**src/rtl/alu_stim_gen.sv**
```systemverilog
// alu_stim_gen: weighted-random ALU transaction generator driven by a 64-bit
// Galois LFSR, with corner-only and fixed-op modes and a valid/ready output.
module alu_stim_gen #(
    parameter int          DATA_W  = 32,
    parameter int          COUNT_W = 16,
    parameter logic [63:0] SEED    = 64'h0000_0000_0000_0001
) (
    input  logic               clk,
    input  logic               rst_n,
    input  logic               start,
    input  logic [1:0]         mode,
    input  logic [2:0]         fixed_op,
    input  logic [COUNT_W-1:0] txn_target,
    input  logic               seed_load,
    input  logic [63:0]        seed,
    input  logic               txn_ready,
    output logic               txn_valid,
    output logic [2:0]         txn_op,
    output logic               txn_rst,
    output logic [DATA_W-1:0]  txn_a,
    output logic [DATA_W-1:0]  txn_b,
    output logic               busy,
    output logic               done,
    output logic [COUNT_W-1:0] issued
);
    localparam logic [63:0] SEED_INIT = (SEED == 64'd0) ? 64'd1 : SEED;
    localparam logic [63:0] TAPS      = 64'hD800_0000_0000_0000;

    localparam logic [2:0] OP_AND = 3'b000;
    localparam logic [2:0] OP_OR  = 3'b001;
    localparam logic [2:0] OP_ADD = 3'b100;
    localparam logic [2:0] OP_SUB = 3'b101;

    localparam logic [1:0] MODE_CORNER = 2'b01;
    localparam logic [1:0] MODE_FIXED  = 2'b10;

    typedef enum logic [2:0] {
        IDLE,
        GEN_OP,
        GEN_A,
        GEN_B,
        OFFER,
        DONE
    } state_t;

    state_t             state;
    logic [63:0]        lfsr;
    logic [63:0]        lfsr_next;
    logic [1:0]         mode_q;
    logic [2:0]         fixed_q;
    logic [COUNT_W-1:0] target_q;
    logic [COUNT_W-1:0] issued_inc;
    logic [3:0]         nib;
    logic [3:0]         sel;
    logic [DATA_W-1:0]  rnd;
    logic [DATA_W-1:0]  msb;
    logic [DATA_W-1:0]  operand;
    logic [2:0]         gen_op;
    logic               gen_rst;

    always_comb begin
        lfsr_next  = {1'b0, lfsr[63:1]} ^ (lfsr[0] ? TAPS : 64'd0);
        nib        = lfsr_next[63:60];
        rnd        = lfsr_next[DATA_W-1:0];
        issued_inc = issued + COUNT_W'(1);
        // Corner mode folds the selector onto the eight fixed values only.
        sel = (mode_q == MODE_CORNER) ? {1'b0, nib[2:0]} : nib;
        msb = '0;
        msb[DATA_W-1] = 1'b1;
        case (sel)
            4'd0:    operand = '0;
            4'd1:    operand = DATA_W'(1);
            4'd2:    operand = msb - DATA_W'(1);
            4'd3:    operand = ~DATA_W'(1);
            4'd4:    operand = msb + DATA_W'(1);
            4'd5:    operand = msb - DATA_W'(2);
            4'd6:    operand = msb;
            4'd7:    operand = '1;
            default: operand = rnd;
        endcase
        gen_op  = OP_AND;
        gen_rst = 1'b0;
        if (mode_q == MODE_FIXED) begin
            gen_op = fixed_q;
        end else if (nib == 4'hF) begin
            gen_op  = OP_ADD;
            gen_rst = 1'b1;
        end else begin
            case (nib[1:0])
                2'd0:    gen_op = OP_AND;
                2'd1:    gen_op = OP_OR;
                2'd2:    gen_op = OP_ADD;
                default: gen_op = OP_SUB;
            endcase
        end
    end

    always_ff @(posedge clk or negedge rst_n) begin
        if (!rst_n) begin
            state     <= IDLE;
            lfsr      <= SEED_INIT;
            mode_q    <= 2'b00;
            fixed_q   <= 3'b000;
            target_q  <= '0;
            txn_valid <= 1'b0;
            txn_op    <= 3'b000;
            txn_rst   <= 1'b0;
            txn_a     <= '0;
            txn_b     <= '0;
            busy      <= 1'b0;
            done      <= 1'b0;
            issued    <= '0;
        end else begin
            unique case (state)
                IDLE: begin
                    if (seed_load) begin
                        lfsr <= (seed == 64'd0) ? 64'd1 : seed;
                    end
                    if (start) begin
                        mode_q   <= mode;
                        fixed_q  <= fixed_op;
                        target_q <= txn_target;
                        issued   <= '0;
                        done     <= 1'b0;
                        if (txn_target != '0) begin
                            state <= GEN_OP;
                            busy  <= 1'b1;
                        end else begin
                            state <= DONE;
                        end
                    end
                end
                GEN_OP: begin
                    lfsr    <= lfsr_next;
                    txn_op  <= gen_op;
                    txn_rst <= gen_rst;
                    state   <= GEN_A;
                end
                GEN_A: begin
                    lfsr  <= lfsr_next;
                    txn_a <= operand;
                    state <= GEN_B;
                end
                GEN_B: begin
                    lfsr      <= lfsr_next;
                    txn_b     <= operand;
                    txn_valid <= 1'b1;
                    state     <= OFFER;
                end
                OFFER: begin
                    if (txn_ready) begin
                        txn_valid <= 1'b0;
                        issued    <= issued_inc;
                        if (issued_inc == target_q) begin
                            state <= DONE;
                            busy  <= 1'b0;
                        end else begin
                            state <= GEN_OP;
                        end
                    end
                end
                DONE: begin
                    done  <= 1'b1;
                    state <= IDLE;
                end
                default: state <= IDLE;
            endcase
        end
    end

endmodule

```
**config.mk**
```make
export PLATFORM = asap7
export DESIGN_NAME = alu_stim_gen
export DESIGN_NICKNAME = d
export VERILOG_FILES = /design/src/rtl/alu_stim_gen.sv
export SDC_FILE = /design/constraint.sdc
export NUM_CORES = 1
export LEC_CHECK = 0
export ABC_AREA = 1
export BUFFER_PORTS_ARGS = -buffer_cell BUFx2_ASAP7_75t_R
export CAP_MARGIN = 20
export CORE_MARGIN = 1
export CORE_UTILIZATION = 50
export CORNER = TC
export DETAILED_ROUTE_END_ITERATION = 6
export GPL_ROUTABILITY_DRIVEN = 0
export GPL_TIMING_DRIVEN = 0
export HOLD_SLACK_MARGIN = 2.0
export PLACE_DENSITY = 0.8
export SYNTH_ARGS = -nofsm -noshare
export SYNTH_HDL_FRONTEND = slang
export SYNTH_SLANG_ARGS = --single-unit
export TNS_END_PERCENT = 100
```
**constraint.sdc**
```tcl
# times in ps, capacitances in fF
create_clock -name clk -period 289 [get_ports clk]
set_input_delay 43.35 -clock clk [delete_from_list [all_inputs] [get_ports clk]]
set_output_delay 43.35 -clock clk [all_outputs]
set_load 3 [all_outputs]
```
==> impl_metrics.py, run 1 <==
metrics = {
    "outcome": {
        "outcome": "finished with violations",
        "violations": "setup timing",
    },
    "synth": {
        "synth_top_area_share": 0.475,
        "synth_area_per_cell_um2": 0.138,
        "yosysMostFrequentCell": "DFFASRHQNx1",
        "synth_common_cells": "DFFASRHQNx1, INVx1, AO21x1, NOR2x1",
        "synthDistinctLibCells": 32,
        "async_reset_ff_frac": 1.00,
        "synth_area_leaders": "DFFASRHQNx1, AO21x1, OAI21x1, OA21x2, NOR2x1",
        "yosysSeqAreaShare": 0.475,
        "yosysWarningCount": 1,
        "syn_inst": 1008,
        "synth_seq_cells": 175,
        "syn_area_um2": 140,
        "yosys.area.top_type": "DFFASRHQNx1",
        "synthFlopType": "DFFASRHQNx1",
    },
    "worst_setup_path": {
        "startpoint_type": "register",
        "crit_buf_inv": 0,
        "arrival_ps": 398,
        "critPathTopFamily": "simple AND/OR/NAND/NOR gates",
        "path_max_fanout": 5,
        "crit_type": "register to register",
        "critPathMostFrequentCell": "NAND2x1",
        "cp.required_ps": 354,
        "slowest_stage": "DFFASRHQNx1",
        "endpoint_kind": "register",
        "slowest_delay_ps": 82,
        "path_cells": "NOR2x2 -> NAND2x1 -> NOR2x2 -> NAND2x1 -> AOI21x1 -> NOR2x1 -> NOR2x1 -> NAND2x1 -> NOR3x1 -> AND2x2 -> AOI21x1",
    },
    "timing": {
        "slew-limit-headroom": 0.642,
        "tightest_slew_ps": 114,
        "period_needed_ps": 333,
        "setup_viol": 57,
        "fin_worst_skew_ps": 6.42,
        "finalHoldViolations": 0,
        "rsz0062_at_grt": "true",
        "min_period_over_period": 1.15,
        "fmax_mhz": 3000,
        "slew_viol_final": 0,
        "setup_slack_ps": -43.9,
    },
    "global_routing": {
        "grt_pass1_wl_mm": 5.23,
        "grtUsageTotal": 0.118,
        "overflow": 0,
        "grt_pass1_vias": 10313,
        "grt_max_degree": 62,
    },
    "power_and_ir_drop": {
        "power_mw": 4.91,
        "p_per_area_nw_per_um2": 27200,
        "ir_drop_v": 0.0156,
        "power_leakage_nw": 124,
    },
    "placed_design": {
        "place_inst": 1483,
        "place_hpwl_mm": 2.53,
        "placed_cell_area_um2": 165,
        "numPortBuffers": 176,
    },
    "clocking": {
        "clk_latency_ps": 87,
        "clk_path_buf_depth": 2,
        "cts_buffers": 17,
        "htreeDepth": 4,
        "cts_sinks": 175,
        "cts_tree": "built",
        "clk_pin_slew_worst_paths_ps": 20,
        "root_buffer": "BUFx4",
    },
    "layout": {
        "fin_area_um2": 180,
        "fillers": 1358,
        "syn2layout_area_growth_pct": 29.2,
        "final_cell_count_no_fill": 1623,
        "drive_gt1_frac": 0.330,
        "diodes": 0,
        "post-route-util": 0.658,
        "fin_nets": 1578,
    },
    "floorplan": {
        "fp.dieW_um": 18.7,
        "dieArea_um2": 350,
        "start_util": 0.509,
        "die_h_um": 18.7,
        "core_area_um2": 274,
        "num_io_pins": 177,
        "num_rows": 61,
    },
    "routing": {
        "wl_per_cell_um": 2.08,
        "first_pass_iters": 4,
        "detail-route-antenna-nets": 0,
        "postRouteWirelength_mm": 3.38,
        "drc": 0,
        "viasPerCell": 6.82,
        "drtIter0Drc": 206,
        "vias": 11075,
    },
    "worst_hold_path": {
        "min_path_type": "primary input to asynchronous set/reset pin",
    },
    "flow_run": {
        "cap_violations": 0,
    },
}
worst register-to-register path, stage delays in order, from the launching register on:
cell,delay (ps)
DFFASRHQNx1,82
NOR2x2,32
NAND2x1,29
NOR2x2,27
NAND2x1,23
AOI21x1,14
NOR2x1,15
NOR2x1,15
NAND2x1,18
NOR3x1,21
AND2x2,26
AOI21x1,11
worst paths after layout:
check	startpoint	depth (start not counted)	end	slack, ps
setup / recovery	issued[1]$_DFFE_PN0P_	11	busy$_DFFE_PN0P_	-44
hold / removal	rst_n	4	lfsr[47]$_DFFE_PN0P_	5
setup reg to reg	issued[1]$_DFFE_PN0P_	11	busy$_DFFE_PN0P_	-44
hold reg to reg	lfsr[47]$_DFFE_PN0P_	1	lfsr[47]$_DFFE_PN0P_	56
max in group asynchronous	rst_n	5	txn_a[11]$_DFFE_PN0P_	199
min in group clk	seed[42]	5	lfsr[42]$_DFFE_PN0P_	5
layout make-up:
cell class	count	area, µm²	share of cell area
plain buffers	54	4.90	0.0272
clock buffers	19	3.72	0.0206
clock inverters	13	2.30	0.0128
inverters	173	7.71	0.0428
multi-input cells	603	61.5	0.341
flip-flops and latches	175	66.3	0.368
well taps	122	3.56	0.0197
tie cells	175	7.65	0.0425
repair buffers	289	22.5	0.125
placed cells by master (no fill, tap or decap), drive strengths merged, types with 5 or more instances in the layout:
cell type and instances:
OR4 8, XOR2 14, OAI21 77, AOI21 19
AND4 5, OA21 77, NAND2 77, AND5 6
NOR2 94, INV 182, AND2 9, AO22 7
OAI22 15, NOR3 6, AO21 149, DFFASRHQN 175
AND3 17, BUF 362, TIEHI 175, AO32 11
per-stage QoR:
step | setup slack, ps | hold slack, ps | setup TNS, ps
2_1_floorplan | -34.5 | 16.7 | -67.4
3_3_place_gp | -182 | 56.1 | -13925
3_5_place_dp | -57.4 | 48.3 | -2976
4_1_cts | -39.5 | 2.09 | -484
5_1_grt | -53.2 | 2.00 | -944
6_report | -43.9 | 5.31 | -520
state kept, by name (all words and copies together), names as in the netlist:
register / count
target_q: 16
txn_valid: 1
busy: 1
txn_op: 3
state: 3
done: 1
txn_b: 32
txn_rst: 1
mode_q: 2
txn_a: 32
lfsr: 64
issued: 16
fixed_q: 3
timing repair:
item                                    4_1_cts  5_1_grt
gates cloned                                  3        0
resized for setup                            31       10
endpoints found under the setup margin      156      140
hold buffers                                 79        8
endpoints found under the hold margin       130       11
pin swaps                                     8        4
setup buffers                                18        2
routing by layer:
metal	track usage	part of all wire	wire length, µm
M2	0.266	0.34	1130
M7	0	0	0
M4	0.0349	0.12	419
M5	0.0318	0.037	125
M6	0	0	0
M3	0.246	0.50	1700
where the power goes:
part	switching, mW	leakage (nW)	internal [mW]	total (mW)
clock network	0.310	7.42	0.297	0.607
logic	1.57	86.5	1.31	2.88
registers	0.215	30.4	1.20	1.42
cell families after synthesis:
kind of cell	count (synthesis)	share of synthesized area
other cells	1	0.000313
flops	175	0.475
simple gates	231	0.158
buf+inv	229	0.0848
compound gates	356	0.262
xor+xnor	16	0.0186
Power figures use the tool's default switching activity.
==> run 2: changes to the inputs <==
--- a/config.mk
+++ b/config.mk
@@ -8,3 +8,2 @@
 export ABC_AREA = 1
-export BUFFER_PORTS_ARGS = -buffer_cell BUFx2_ASAP7_75t_R
 export CAP_MARGIN = 20
@@ -14,2 +13,3 @@
 export DETAILED_ROUTE_END_ITERATION = 6
+export DONT_BUFFER_PORTS = 1
 export GPL_ROUTABILITY_DRIVEN = 0
@@ -17,3 +17,3 @@
 export HOLD_SLACK_MARGIN = 2.0
-export PLACE_DENSITY = 0.8
+export PLACE_DENSITY = 0.74
 export SYNTH_ARGS = -nofsm -noshare
==> constraint.sdc (replaced) <==
# times in ps, capacitances in fF
create_clock -name clk -period 289 [get_ports clk]
set_input_delay 57.8 -clock clk [delete_from_list [all_inputs] [get_ports clk]]
set_output_delay 57.8 -clock clk [all_outputs]
set_load 3 [all_outputs]
==> run 2 against run 1 <==
Against the previous run:
- the flow still finishes with violations (setup timing)
- sequential power about the same
- clock-buffer cell count increased by 4
- global-route usage decreased by 0.43 points
- first-iteration DRC count unchanged
- utilization decreased by 3.8 points
- cell area decreased by 5.8%
- critical path depth decreased by 1
- worst setup slack improved by 1.9 ps
- via count decreased by 5.2%
- non-clock buffer count decreased by 137
- largest cell class unchanged
- largest power group unchanged
==> impl_metrics.py, run 2 (same netlist as run 1, synthesis figures left out) <==
metrics = {
    "layout": {
        "post-route-util": 0.620,
        "diodes": 0,
        "syn2layout_area_growth_pct": 21.6,
        "largestRegisters": "lfsr x64, txn_a x32, txn_b x32",
        "largest_register": "lfsr",
        "final_cell_count_no_fill": 1486,
        "drive_gt1_frac": 0.263,
        "layout_common_cells": "DFFASRHQNx1, TIEHIx1, INVx1",
        "largest_register_ffs": 64,
        "fin_nets": 1441,
        "fin_area_um2": 170,
    },
    "power_and_ir_drop": {
        "ir_drop_v": 0.0120,
        "p_per_area_nw_per_um2": 28200,
        "power_leakage_nw": 115,
    },
    "timing": {
        "finalHoldViolations": 0,
        "fin_worst_skew_ps": 5.71,
        "tightest_slew_ps": 117,
        "setup_slack_ps": -41.9,
        "period_needed_ps": 331,
        "min_period_over_period": 1.15,
        "setup_viol": 42,
        "slew-limit-headroom": 0.635,
        "rsz0062_at_grt": "true",
        "slew_viol_final": 0,
        "fmax_mhz": 3020,
    },
    "clocking": {
        "cts_tree": "built",
        "cts_sinks": 175,
        "clk_latency_ps": 87,
        "root_buffer": "BUFx4",
        "cts_buffers": 17,
        "clk_pin_slew_worst_paths_ps": 18,
        "htreeDepth": 4,
        "clk_path_buf_depth": 2,
    },
    "global_routing": {
        "grt_pass1_vias": 9559,
        "grtUsageTotal": 0.114,
        "grt_max_degree": 176,
        "overflow": 0,
        "grt_pass1_wl_mm": 4.99,
    },
    "worst_setup_path": {
        "path_max_fanout": 6,
        "startpoint_type": "register",
        "crit_buf_inv": 0,
        "path_cells": "NOR2x2 -> AND2x4 -> NAND2x2 -> NOR2x2 -> XOR2x2 -> XOR2x2 -> NAND2x1 -> NOR2x1 -> AND2x2 -> AOI21x1",
        "crit_type": "register to register",
        "critPathTopFamily": "simple AND/OR/NAND/NOR gates",
        "slowest_delay_ps": 79,
        "slowest_stage": "DFFASRHQNx1",
        "endpoint_kind": "register",
        "cp.required_ps": 355,
        "arrival_ps": 396,
        "regToRegSetupSlack_ps": -42,
    },
    "floorplan": {
        "fp.dieW_um": 18.7,
        "num_io_pins": 177,
        "num_rows": 61,
        "start_util": 0.509,
        "core_area_um2": 274,
        "die_h_um": 18.7,
        "dieArea_um2": 350,
    },
    "placed_design": {
        "place_hpwl_mm": 2.35,
        "placed_cell_area_um2": 151,
        "place_inst": 1304,
        "numPortBuffers": 0,
    },
    "worst_hold_path": {
        "min_path_type": "primary input to register",
    },
    "flow_run": {
        "cap_violations": 0,
    },
    "routing": {
        "first_pass_iters": 4,
        "detail-route-antenna-nets": 0,
        "viasPerCell": 7.07,
        "drc": 0,
        "wl_per_cell_um": 2.19,
        "postRouteWirelength_mm": 3.25,
        "vias": 10503,
        "drtIter0Drc": 206,
    },
    "outcome": {
        "outcome": "finished with violations",
        "violations": "setup timing",
    },
}
==> run 2: changes by cell type in the layout (fill, tap and decap cells not counted), moves of 2 or more <==
cell,before,now
BUFx6f,9,11
BUFx10,16,19
BUFx4f,4,2
INVx5,2,0
BUFx3,32,54
CKINVDCx6p67,3,0
INVx4,1,6
INVx3,5,2
BUFx2,294,137
==> run 2: cell type report <==
class	instances	area [µm²]
multi-input combinational	603	61.6
inverter	173	7.74
fill	1416	104
buffer	54	5.09
timing repair buffer	152	12.4
sequential	175	66.3
tap	122	3.56
clock buffer	23	4.40
clock inverter	9	0.875
tie	175	7.65
==> run 2: worst paths after layout <==
check / from / end / cells past startpoint
max: issued[1]$_DFFE_PN0P_ / busy$_DFFE_PN0P_ / 10
min: seed[34] / lfsr[34]$_DFFE_PN0P_ / 4
max reg2reg: issued[1]$_DFFE_PN0P_ / busy$_DFFE_PN0P_ / 10
min reg2reg: lfsr[33]$_DFFE_PN0P_ / lfsr[33]$_DFFE_PN0P_ / 1
max in group asynchronous: rst_n / txn_a[14]$_DFFE_PN0P_ / 4
min in group asynchronous: rst_n / lfsr[55]$_DFFE_PN0P_ / 3
==> run 2: power breakdown <==
group          leakage, nW  total (mW)  internal, mW  switching (mW)
clock                 7.57       0.611         0.329           0.282
combinational         77.0        2.77          1.23            1.54
sequential            30.4        1.41          1.20           0.210
==> run 2: metrics by stage <==
step           TNS [ps]  hold WS [ps]  power (mW)  worst slack, ps
6_report           -274          3.52        4.79            -41.9
5_1_grt            -479          2.32        4.96            -52.3
4_1_cts            -118          2.03        4.74            -42.6
3_5_place_dp      -3183          42.3        3.98            -65.1
3_3_place_gp      -2882          43.9        3.95            -60.0
2_1_floorplan     -67.4          31.1        3.68            -34.5
==> run 2: metal layers <==
layer / vias up / track usage / wire length, µm
M6: 0 / 0 / 0
M7: - / 0 / 0
M3: 810 / 0.228 / 1550
M4: 116 / 0.0383 / 399
M1: 3791 / - / -
M2: 5786 / 0.268 / 1190
M5: 0 / 0.0257 / 115
==> run 2: what timing repair did <==
action / 4_1_cts / 5_1_grt
setup buffers: 28 / 5
gates cloned: 1 / 2
hold endpoints to repair: 252 / 28
hold buffers: 104 / 10
endpoints found under the setup margin: 156 / 157
pin swaps: 14 / 10
==> run 2: tightest hold or removal path, stage by stage <==
cell,delay [ps]
INVx1,7
AO21x1,18
AO21x1,15
OAI21x1,8
==> run 3: changes to the inputs <==
PLACE_DENSITY = 0.72   (was 0.74)
clock period = 420 ps   (was 289 ps; I/O delays follow)
==> run 3 against run 2 <==
Against the previous run:
- the run now ends clean
- maximum frequency is 6.7% lower
- clock-buffer cell count fell by 5
- cell area decreased by 5.8%
- non-clock buffer count down 123
- via count decreased by 7.3%
- largest cell class unchanged
==> impl_metrics.py, run 3 (same netlist as run 1, synthesis figures left out) <==
metrics = {
    "worst_setup_path": {
        "regToRegEndpoint": "busy$_DFFE_PN0P_",
        "cp.required_ps": 484,
        "startpoint_type": "register",
        "endpoint_kind": "register",
        "path_max_fanout": 7,
        "regToRegSetupSlack_ps": 65,
        "arrival_ps": 419,
        "rr_worst_depth": 10,
        "r2r_start": "issued[1]$_DFFE_PN0P_",
        "crit_type": "register to register",
    },
    "outcome": {
        "outcome": "finished, final reports clean",
    },
    "clocking": {
        "htreeDepth": 4,
        "root_buffer": "BUFx4",
        "cts_buffers": 17,
        "cts_tree": "built",
        "clk_latency_ps": 87,
        "clk_path_buf_depth": 2,
        "post-cts-setup-buffers": 0,
        "clk_pin_slew_worst_paths_ps": 19,
        "cts_sinks": 175,
        "cts.hold.buffers_added": 23,
    },
    "routing": {
        "first_pass_iters": 4,
        "viasPerCell": 7.14,
        "wl_per_cell_um": 2.28,
        "drc": 0,
        "vias": 9736,
        "detail-route-antenna-nets": 0,
        "drtIter0Drc": 291,
        "postRouteWirelength_mm": 3.10,
    },
    "floorplan": {
        "fp.dieW_um": 18.7,
        "die_h_um": 18.7,
        "num_io_pins": 177,
        "num_rows": 61,
        "start_util": 0.509,
        "core_area_um2": 274,
        "dieArea_um2": 350,
    },
    "power_and_ir_drop": {
        "netSwitchingPower_mw": 1.38,
        "power_leakage_nw": 99.8,
        "pwr-share-clk": 0.130,
        "p_per_area_nw_per_um2": 19700,
        "combPwrFrac": 0.560,
        "ir_drop_v": 0.00722,
        "p_int_mw": 1.77,
        "pwr-share-seq": 0.310,
        "p_sw_frac": 0.439,
    },
    "placed_design": {
        "place_inst": 1304,
        "numPortBuffers": 0,
        "place_hpwl_mm": 2.36,
    },
    "layout": {
        "largestRegisters": "lfsr x64, txn_a x32, txn_b x32",
        "drive_gt1_frac": 0.183,
        "fin_nets": 1318,
        "final_cell_count_no_fill": 1363,
        "largest_register_ffs": 64,
        "largest_register": "lfsr",
        "syn2layout_area_growth_pct": 14.5,
        "layout_common_cells": "DFFASRHQNx1, TIEHIx1, INVx1",
        "post-route-util": 0.583,
        "diodes": 0,
    },
    "timing": {
        "setup_viol": 0,
        "tns_ps": 0,
        "whs_ps": 12.6,
        "min_period_over_period": 0.845,
        "period_needed_ps": 355,
        "rsz0062_at_grt": "false",
        "finalHoldViolations": 0,
        "tightest_slew_ps": 144,
        "slew-limit-headroom": 0.549,
        "fin_worst_skew_ps": 6.66,
        "fmax_mhz": 2820,
        "slew_viol_final": 0,
    },
    "worst_hold_path": {
        "min_path_type": "primary input to asynchronous set/reset pin",
    },
    "global_routing": {
        "overflow": 0,
        "grtUsageTotal": 0.108,
        "grt_pass1_wl_mm": 4.75,
        "grt_pass1_vias": 8907,
        "grt_max_degree": 176,
    },
    "flow_run": {
        "cap_violations": 0,
    },
}
run 3: worst max-delay path by stage:
stage / startpoint / endpoint / slack, ps / cells after the start
CTS: issued[1]$_DFFE_PN0P_ / busy$_DFFE_PN0P_ / 69 / 10
global placement: state[1]$_DFFE_PN0P_ / lfsr[15]$_DFFE_PN0P_ / 70 / 9
global route: issued[1]$_DFFE_PN0P_ / busy$_DFFE_PN0P_ / 53 / 10
finish: issued[1]$_DFFE_PN0P_ / busy$_DFFE_PN0P_ / 65 / 10
detailed placement: state[1]$_DFFE_PN0P_ / lfsr[15]$_DFFE_PN0P_ / 71 / 9
floorplan: issued[1]$_DFFE_PN0P_ / busy$_DFFE_PN0P_ / 94 / 10
run 3: power groups by stage:
stage | sequential [mW] | clock, mW | combinational [mW]
floorplan | 0.965 | 0 | 1.56
global placement | 0.985 | 0 | 1.73
detailed placement | 0.987 | 0 | 1.74
CTS | 0.976 | 0.411 | 1.76
global route | 0.988 | 0.426 | 1.85
finish | 0.977 | 0.408 | 1.76
run 3: cell type report:
class | count | area, µm²
timing repair buffer | 27 | 2.80
fill | 1425 | 114
inverter | 173 | 7.60
clock buffer | 18 | 3.54
sequential | 175 | 66.3
multi-input combinational | 603 | 61.3
clock inverter | 14 | 2.77
tap | 122 | 3.56
tie | 175 | 7.65
buffer | 56 | 4.24
run 3: routing by layer:
| metal | track usage | wire (µm) | vias to the layer above |
|---|---|---|---|
| M1 | - | - | 3547 |
| M2 | 0.260 | 1130 | 5390 |
| M3 | 0.210 | 1450 | 682 |
| M4 | 0.0400 | 401 | 117 |
| M5 | 0.0258 | 116 | 0 |
| M6 | 0 | 0 | 0 |
| M7 | 0 | 0 | - |
run 3: stage by stage:
step	instance area (µm²)	setup WS (ps)	power, mW
after global routing	160	53.2	3.26
after global placement	151	70.1	2.71
after CTS	159	68.6	3.15
final	160	65.3	3.15
after detailed placement	151	70.6	2.73
after floorplan	147	94.0	2.52
run 3: critical path: stages (launching register included):
cell and delay (ps):
DFFASRHQNx1 85, NOR2x2 39, AND2x4 35, NAND2x2 17
NOR2x2 20, XOR2x2 38, XOR2x2 29, NAND2x1 14
NOR2x1 17, AND2x2 24, AOI21x1 11
